File: src/rtl/io_bank_ctrl.sv
// io_bank_ctrl: memory-mapped register bank for board I/O.
// Holds LED, seven-segment and LCD output registers, and a debounced switch
// input with a sticky change flag. Bus reads answer one cycle after acceptance.
module io_bank_ctrl #(
    parameter int unsigned NUM_HEX = 8,
    parameter int unsigned SW_W    = 32,
    parameter int unsigned DEB_CYC = 16
) (
    input  logic                   clk_i,
    input  logic                   rst_ni,
    input  logic                   req_valid_i,
    output logic                   req_ready_o,
    input  logic                   req_we_i,
    input  logic [11:0]            req_addr_i,
    input  logic [31:0]            req_wdata_i,
    input  logic [3:0]             req_be_i,
    output logic                   rsp_valid_o,
    input  logic                   rsp_ready_i,
    output logic [31:0]            rsp_rdata_o,
    output logic                   rsp_err_o,
    input  logic [SW_W-1:0]        io_sw_i,
    output logic [31:0]            io_ledr_o,
    output logic [31:0]            io_ledg_o,
    output logic [31:0]            io_lcd_o,
    output logic [NUM_HEX*32-1:0]  io_hex_o,
    output logic                   sw_irq_o
);

    // Word addresses (byte address >> 2)
    localparam logic [9:0]  W_LEDR   = 10'd0;
    localparam logic [9:0]  W_LEDG   = 10'd4;
    localparam logic [9:0]  W_HEX0   = 10'd8;
    localparam logic [9:0]  W_LCD    = 10'd16;
    localparam logic [9:0]  W_SW     = 10'd32;
    localparam logic [9:0]  W_CHG    = 10'd33;
    localparam logic [15:0] DEB_LAST = 16'(DEB_CYC - 1);

    logic [9:0]      word;
    logic            accept;
    logic            wr;
    logic            rd;
    logic [31:0]     rd_data;
    logic            rd_err;
    logic [SW_W-1:0] sync1;
    logic [SW_W-1:0] sync_sw;
    logic [SW_W-1:0] sw_stable;
    logic [15:0]     cnt;
    logic            deb_done;
    logic            chg;
    logic            chg_set;
    logic            chg_clr;
    logic            unused_addr;

    function automatic logic [31:0] merge(input logic [31:0] cur,
                                          input logic [31:0] wdata,
                                          input logic [3:0]  be);
        logic [31:0] res;
        res = cur;
        for (int unsigned b = 0; b < 4; b++) begin
            if (be[b]) res[b*8 +: 8] = wdata[b*8 +: 8];
        end
        return res;
    endfunction

    assign word        = req_addr_i[11:2];
    assign unused_addr = ^req_addr_i[1:0];

    // Ready is forced high in reset so the bus never stalls on a response
    // that the reset is about to discard.
    assign req_ready_o = !rst_ni || !rsp_valid_o || rsp_ready_i;
    assign accept      = req_valid_i && req_ready_o;
    assign wr          = accept && req_we_i;
    assign rd          = accept && !req_we_i;

    assign deb_done = (cnt == DEB_LAST);
    assign chg_set  = (sync_sw != sw_stable) && deb_done;
    assign chg_clr  = wr && (word == W_CHG) && req_be_i[0] && req_wdata_i[0];
    assign sw_irq_o = chg;

    // Read data and unmapped-address decode for the current request
    always_comb begin
        rd_data = '0;
        rd_err  = 1'b0;
        case (word)
            W_LEDR:  rd_data = io_ledr_o;
            W_LEDG:  rd_data = io_ledg_o;
            W_LCD:   rd_data = io_lcd_o;
            W_SW:    rd_data[SW_W-1:0] = sw_stable;
            W_CHG:   rd_data[0] = chg;
            default: begin
                rd_err = 1'b1;
                for (int unsigned k = 0; k < NUM_HEX; k++) begin
                    if (word == W_HEX0 + 10'(k)) begin
                        rd_data = io_hex_o[k*32 +: 32];
                        rd_err  = 1'b0;
                    end
                end
            end
        endcase
    end

    // Output registers, byte-lane writes on accepted requests
    always_ff @(posedge clk_i) begin
        if (!rst_ni) begin
            io_ledr_o <= '0;
            io_ledg_o <= '0;
            io_lcd_o  <= '0;
            io_hex_o  <= '0;
        end else if (wr) begin
            if (word == W_LEDR) io_ledr_o <= merge(io_ledr_o, req_wdata_i, req_be_i);
            if (word == W_LEDG) io_ledg_o <= merge(io_ledg_o, req_wdata_i, req_be_i);
            if (word == W_LCD)  io_lcd_o  <= merge(io_lcd_o,  req_wdata_i, req_be_i);
            for (int unsigned k = 0; k < NUM_HEX; k++) begin
                if (word == W_HEX0 + 10'(k))
                    io_hex_o[k*32 +: 32] <= merge(io_hex_o[k*32 +: 32], req_wdata_i, req_be_i);
            end
        end
    end

    // Read response register: loads on a read, held until the consumer takes it
    always_ff @(posedge clk_i) begin
        if (!rst_ni) begin
            rsp_valid_o <= 1'b0;
            rsp_rdata_o <= '0;
            rsp_err_o   <= 1'b0;
        end else if (rd) begin
            rsp_valid_o <= 1'b1;
            rsp_rdata_o <= rd_data;
            rsp_err_o   <= rd_err;
        end else if (rsp_ready_i) begin
            rsp_valid_o <= 1'b0;
        end
    end

    // Switch synchroniser, shared-counter debounce and sticky change flag
    always_ff @(posedge clk_i) begin
        if (!rst_ni) begin
            sync1     <= '0;
            sync_sw   <= '0;
            sw_stable <= '0;
            cnt       <= '0;
            chg       <= 1'b0;
        end else begin
            sync1   <= io_sw_i;
            sync_sw <= sync1;
            if (sync_sw == sw_stable) begin
                cnt <= '0;
            end else if (deb_done) begin
                sw_stable <= sync_sw;
                cnt       <= '0;
            end else begin
                cnt <= cnt + 16'd1;
            end
            if (chg_set)      chg <= 1'b1;
            else if (chg_clr) chg <= 1'b0;
        end
    end

endmodule
File: config.mk
export PLATFORM = ihp-sg13g2
export DESIGN_NAME = io_bank_ctrl
export DESIGN_NICKNAME = d
export VERILOG_FILES = /design/src/rtl/io_bank_ctrl.sv
export SDC_FILE = /design/constraint.sdc
export NUM_CORES = 1
export LEC_CHECK = 0
export BUFFER_PORTS_ARGS = -buffer_cell sg13g2_buf_2
export CAP_MARGIN = 20
export CELL_PAD_IN_SITES_DETAIL_PLACEMENT = 0
export CELL_PAD_IN_SITES_GLOBAL_PLACEMENT = 2
export CORE_MARGIN = 25
export CORE_UTILIZATION = 38
export CTS_CLUSTER_SIZE = 7
export DETAILED_ROUTE_END_ITERATION = 6
export PLACE_DENSITY_LB_ADDON = 0.08
export SLEW_MARGIN = 10
export SYNTH_ARGS = -nofsm -noshare
export SYNTH_HDL_FRONTEND = slang
export SYNTH_SLANG_ARGS = --single-unit
export TNS_END_PERCENT = 10
File: constraint.sdc
create_clock -name clk_i -period 1.7 [get_ports clk_i]
set_input_delay 0.085 -clock clk_i [delete_from_list [all_inputs] [get_ports clk_i]]
set_output_delay 0.085 -clock clk_i [all_outputs]
set_load 0.05 [all_outputs]
==> results.yml, run 1 <==
grt:
  grt_overflow_total: 0
  grt_pass1_vias: 24500
  antenna_found_initial: 1
  grt_pass1_wl_mm: 228
  grt_usage_pct: 13.3
  grt_max_degree: 17
floorplanning:
  die_w_um: 398
  ioPinCount: 473
  tap_cells: 0
  die_area_mm2: 0.158
  die_height_um: 398
  row_count: 91
  core-area_mm2: 0.120
  start_util_pct: 38.5
finish:
  mostFrequentLayoutCell: "buf_2"
  fin_area_mm2: 0.0597
  final_layout_size_suffix_gt1_share_pct: 19.1
  layout.cells.most_common_list: "buf_2 (551), dfrbpq_1 (499), tiehi (499)"
  diodes: 0
  area_growth_pct: 29.7
  final_util_pct: 50.0
  fin_nets: 4022
timing:
  fin_crit_sh_pct: 95.2
  finClkSkew_ns: 0.0203
  holdWs_ns: 0.121
  rsz0062_at_grt: "false"
  setup_violations: 0
  timing_hold_violations_final: 0
  drv_fanout: 1
  period_needed_ns: 1.62
  tightest_slew_ns: 0.440
  slew_headroom_pct: 82.5
  slew_violations: 0
  fmaxAchievable_mhz: 618
outcome:
  status: "finished, violations left"
  violations: "max-fanout violations"
synth:
  synth_mux_area_share_pct: 3.30
  synth_area_leader_cell: "dfrbpq_1"
  synth_top_area_share_pct: 53.1
  synth.cell_area_mm2: 0.0460
  synthTopCellsByArea: "dfrbpq_1 (53%), a21oi_1 (8.5%), o21ai_1 (8.4%)"
  ys_warn_count: 1
  ys_ff_latch: 499
  synth_comb_area_leader: "compound AO/OA/AOI/OAI gates"
  ys.flop_type: "dfrbpq_1"
  syn_inst: 2674
  synth.distinct_cells: 37
  seq_area_frac_synth_pct: 53.1
  synth_xor_area_share_pct: 1.48
  synth-simple-area-share_pct: 13.2
  syn_avg_cell_area_um2: 17.2
  synth_compound_area_share_pct: 20.4
power:
  total_leakage_power_nw: 4090
  vdd_drop_max_mv: 9.51
  power.density_mw_per_mm2: 498
detailed_routing:
  wl_per_cell_um: 42.2
  drt-metal2-wl_mm: 79.9
  ant_nets: 0
  vias_per_cell: 6.16
  drt-initial-drc-count: 1671
  dr_wl_metal3_mm: 79.5
  drt_wl_total_mm: 166
  wl_metal4_mm: 6.37
  vias: 24300
  route.detailed.drc: 0
  drt-pass1-iter-count: 5
clock_tree:
  cts_sinks: 499
  clockBufferDepth: 3
  cts_tree: "built"
  path_clk_slew_ns: 0.02
  cts-root-buf: "buf_16"
  numCtsBuffers: 89
  htree_levels: 4
  clk_latency_ns: 0.35
hold_path:
  hold_end: "rsp_valid_o"
  hold_start: "rsp_ready_i"
  min_path_type: "in2reg"
  min_path_cells: 4
critical_path:
  arrival_ns: 1.83
  end_kind: "flop"
  path_max_fanout: 7
  required_ns: 1.91
  regToRegSetupSlack_ns: 0.11
  critPathLaunchType: "input pin"
  cpMaxStageDelayCell: "nor2_1"
  slowest_delay_ns: 0.33
  critPathTopFamily: "simple AND/OR/NAND/NOR gates"
  r2r-end: "io_hex_o[79]"
  path_buf_inv: 4
  r2r_cells: 7
  r2r_start: "rsp_valid_o"
  path_cells: "buf_2 > or4_1 > buf_1 > buf_2 > nor2_1 > buf_1 > nand3_1 > o21ai_1 > a22oi_1 > a21oi_1"
  crit_type: "in2reg"
placement:
  io_buffer_count: 470
  place_hpwl_mm: 136
  placed_area_mm2: 0.0542
  gp_congestion: 0.576
job:
  max_cap_violations: 0
==> tightest hold or removal path: cells and delay by family <==
kind,cells,cell delay [ns]
and+or+nand+nor,1,0.12
buffers and inverters,2,0.17
AOI/OAI and AO/OA,1,0.04
==> stage by stage <==
| stage | cells | total power [mW] | TNS (ns) | setup WS, ns |
|---|---|---|---|---|
| 6_report | 3944 | 29.8 | 0 | 0.0810 |
| 3_3_place_gp | 3781 | 17.4 | -2.57 | -0.177 |
| 3_5_place_dp | 3782 | 17.4 | -5.59 | -0.169 |
| 5_1_grt | 3944 | 30.4 | 0 | 0.0139 |
| 4_1_cts | 3944 | 29.8 | 0 | 0.0496 |
| 2_1_floorplan | 3172 | 16.9 | 0 | 0.329 |
==> layer usage <==
metal   part of all wire, %  track usage [%]
Metal2                   48             30.3
Metal4                  3.8            0.373
Metal3                   48             22.9
Metal5                 0.31            0.141
==> sequential cells by signal (all words and copies together) (netlist names) <==
register	flops
sw_stable	32
io_ledg_o	32
io_hex_o	256
rsp_rdata_o	32
io_lcd_o	32
sync_sw	32
rsp_valid_o	1
cnt	16
sw_irq_o	1
rsp_err_o	1
sync1	32
io_ledr_o	32
==> layout make-up <==
class                      count  area, um2
tie                          499       3620
timing repair buffer         990       9450
fill                        6969      59800
inverter                      12       65.3
clock buffer                  98       4450
sequential                   499      24400
multi-input combinational   1846      17700
==> logic make-up after synthesis <==
family                 count (synthesis)
XOR/XNOR                              47
flip-flops                           499
buffers and inverters                328
AO/OA/AOI/OAI                        990
other                                  1
AND/OR/NAND/NOR                      743
multiplexers                          66
==> cell usage after synthesis, types with 2 or more instances <==
library cell	count
dfrbpq_1	499
a21oi_1	431
o21ai_1	425
nand2_1	420
buf_2	92
buf_1	91
buf_4	89
a22oi_1	87
and2_1	78
nor2_1	75
mux2_1	50
buf_8	43
a221oi_1	37
xnor2_1	37
nand2b_1	34
nor2_2	26
nand3_1	24
nand4_1	19
mux4_1	16
nor2b_1	15
inv_1	12
nand2_2	11
xor2_1	10
nor4_1	8
a21o_1	7
nor3_1	7
and3_1	6
and4_1	5
or2_1	4
a21oi_2	3
nor4_2	3
nand3b_1	2
nor3_2	2
or3_1	2
or4_1	2
==> timing repair <==
item,CTS,global route
hold buffers,64,0
hold endpoints to repair,147,0
setup buffers,0,0
endpoints found under the setup margin,0,21
gates resized for setup,0,3
==> power by group <==
part	internal [mW]	switching, mW	total (mW)
clock	8.36	4.03	12.4
sequential	16.0	0.0688	16.1
combinational	0.419	0.836	1.26
==> worst max-delay path by stage <==
| stage | slack [ns] | cells after the start | to | from |
|---|---|---|---|---|
| 2_1_floorplan | 0.33 | 10 | cnt[15] | cnt[0] |
| 3_3_place_gp | -0.18 | 10 | rsp_rdata_o[28] | req_addr_i[7] |
| 3_5_place_dp | -0.17 | 10 | rsp_rdata_o[28] | req_addr_i[7] |
| 4_1_cts | 0.05 | 7 | cnt[5] | sw_stable[11] |
| 5_1_grt | 0.01 | 7 | io_hex_o[79] | rsp_valid_o |
| 6_report | 0.08 | 10 | rsp_rdata_o[28] | req_addr_i[7] |
Power figures use the tool's default switching activity.
==> run 2: changes to the inputs <==
CORE_UTILIZATION = 39   (was 38)
CTS_BUF_LIST = sg13g2_buf_8   (was unset)
==> run 2 against run 1 <==
The flow still finishes with violations (max-fanout violations); critical endpoint is now io_hex_o[64]; critical path depth shrank 1; first-iteration DRC count grew 7.4%; sequential share of layout area rose by 1.5 points.
==> results.yml, run 2 (same netlist as run 1, synthesis figures left out) <==
timing:
  tightest_slew_ns: 0.532
  holdWs_ns: 0.0325
  slew_headroom_pct: 78.8
  timing_hold_violations_final: 0
  fin_crit_sh_pct: 92.9
  finClkSkew_ns: 0.0241
  drv_fanout: 1
  setup_violations: 0
  slew_violations: 0
  fmaxAchievable_mhz: 633
  rsz0062_at_grt: "false"
  setup_tns_ns: 0
  period_needed_ns: 1.58
detailed_routing:
  drt-initial-drc-count: 1795
  ant_nets: 0
  route.detailed.drc: 0
  drt-pass1-iter-count: 5
  vias_per_cell: 6.19
  wl_per_cell_um: 41.6
  drt_wl_total_mm: 164
  vias: 24400
finish:
  fillers: 6979
  final_layout_size_suffix_gt1_share_pct: 19.3
  register_area_mm2: 0.0244
  final_util_pct: 49.5
  area_growth_pct: 25.3
  multi_input_area_mm2: 0.0177
  largest_reg_flops: 256
  diodes: 0
  layout.cells.most_common_list: "buf_2 (557), tiehi (499), dfrbpq_1 (498)"
  mostFrequentLayoutCell: "buf_2"
  fin_nets: 4029
  regMostFlops: "io_hex_o"
grt:
  grt_max_degree: 17
  antenna_found_initial: 0
  grt_usage_pct: 13.4
  grt_pass1_wl_mm: 224
  grt_overflow_total: 0
  grt_pass1_vias: 24300
outcome:
  status: "finished, violations left"
  violations: "max-fanout violations"
critical_path:
  critPathTopFamily: "simple AND/OR/NAND/NOR gates"
  critPathLaunchType: "flop"
  path_buf_inv: 4
  path_max_fanout: 8
  end_kind: "flop"
  cpMostUsedCell: "buf_8"
  slowest_delay_ns: 0.29
  cpMaxStageDelayCell: "nor2_2"
  path_cells: "nand3b_1 > buf_1 > nand4_1 > buf_8 > buf_8 > buf_2 > nor2_2 > nand2_1 > a21oi_1"
  arrival_ns: 1.83
  required_ns: 1.95
  crit_type: "reg2reg"
clock_tree:
  cts_sinks: 499
  htree_levels: 4
  path_clk_slew_ns: 0.03
  postCtsSetupBuffers: 0
  clk_latency_ns: 0.40
  cts_tree: "built"
  numCtsBuffers: 89
  clockBufferDepth: 3
  cts-root-buf: "buf_8"
floorplanning:
  die_w_um: 394
  die_area_mm2: 0.155
  core-area_mm2: 0.117
  row_count: 90
  start_util_pct: 39.5
  tap_cells: 0
  die_height_um: 394
  ioPinCount: 473
power:
  p_total_mw: 24.8
  vdd_drop_max_mv: 13.0
  total_leakage_power_nw: 3940
  power.density_mw_per_mm2: 431
placement:
  io_buffer_count: 470
  gp_congestion: 0.588
  place_hpwl_mm: 134
hold_path:
  min_path_type: "in2reg"
job:
  max_cap_violations: 0
[run 2: changes by cell type in the layout (fill, tap and decap cells not counted), moves of 2 or more]
cell / previous run / this run
buf_8: 29 / 129
buf_16: 98 / 0
buf_4: 29 / 27
buf_2: 551 / 557
[run 2: cell type report]
| cell class | count | share of cell area [%] |
|---|---|---|
| repair buffers | 997 | 16.6 |
| flip-flops and latches | 499 | 42.4 |
| clock inverters | 1 | 0.0189 |
| tie cells | 499 | 6.28 |
| inverters | 12 | 0.113 |
| multi-input cells | 1846 | 30.7 |
| clock buffers | 97 | 3.97 |
[run 2: routing by layer]
layer	global-route usage (%)	part of all wire [%]	wire length [um]	vias up
Metal5	0.103	0.29	472	-
Metal1	-	-	-	11800
Metal4	0.713	4.8	7910	21
Metal2	30.6	47	78000	11800
Metal3	23.1	47	78100	883
[run 2: metrics by stage]
step / instance area (um2) / setup slack, ns / instances
floorplan: 49600 / 0.329 / 3172
global placement: 54300 / 0.0420 / 3785
detailed placement: 54300 / 0.00451 / 3788
CTS: 57700 / 0.0559 / 3951
global route: 57700 / 0.0198 / 3951
finish: 57700 / 0.121 / 3951
[run 2: what timing repair did]
item | 4_1_cts | 5_1_grt
setup endpoints to repair | 0 | 21
hold endpoints to repair | 145 | 0
hold buffers | 65 | 0
resized for setup | 0 | 3
[run 2: path summary, 6_finish.rpt]
| path | from | to | slack, ns | depth (start not counted) |
|---|---|---|---|---|
| min | rst_ni | rsp_valid_o | 0.03 | 3 |
| min reg2reg | sync1[3] | sync_sw[3] | 0.25 | 1 |
| max | rsp_valid_o | io_hex_o[64] | 0.12 | 9 |
| max reg2reg | rsp_valid_o | io_hex_o[64] | 0.12 | 9 |
[run 2: where the power goes]
| group | internal (mW) | switching (mW) |
|---|---|---|
| Combinational | 0.439 | 0.834 |
| Clock | 4.20 | 3.30 |
| Sequential | 16.0 | 0.0684 |
| Total | 20.6 | 4.20 |
[run 2: tightest hold or removal path: stages]
cell and delay (ns):
buf_2 0.11, nand3b_1 0.12, o21ai_1 0.07
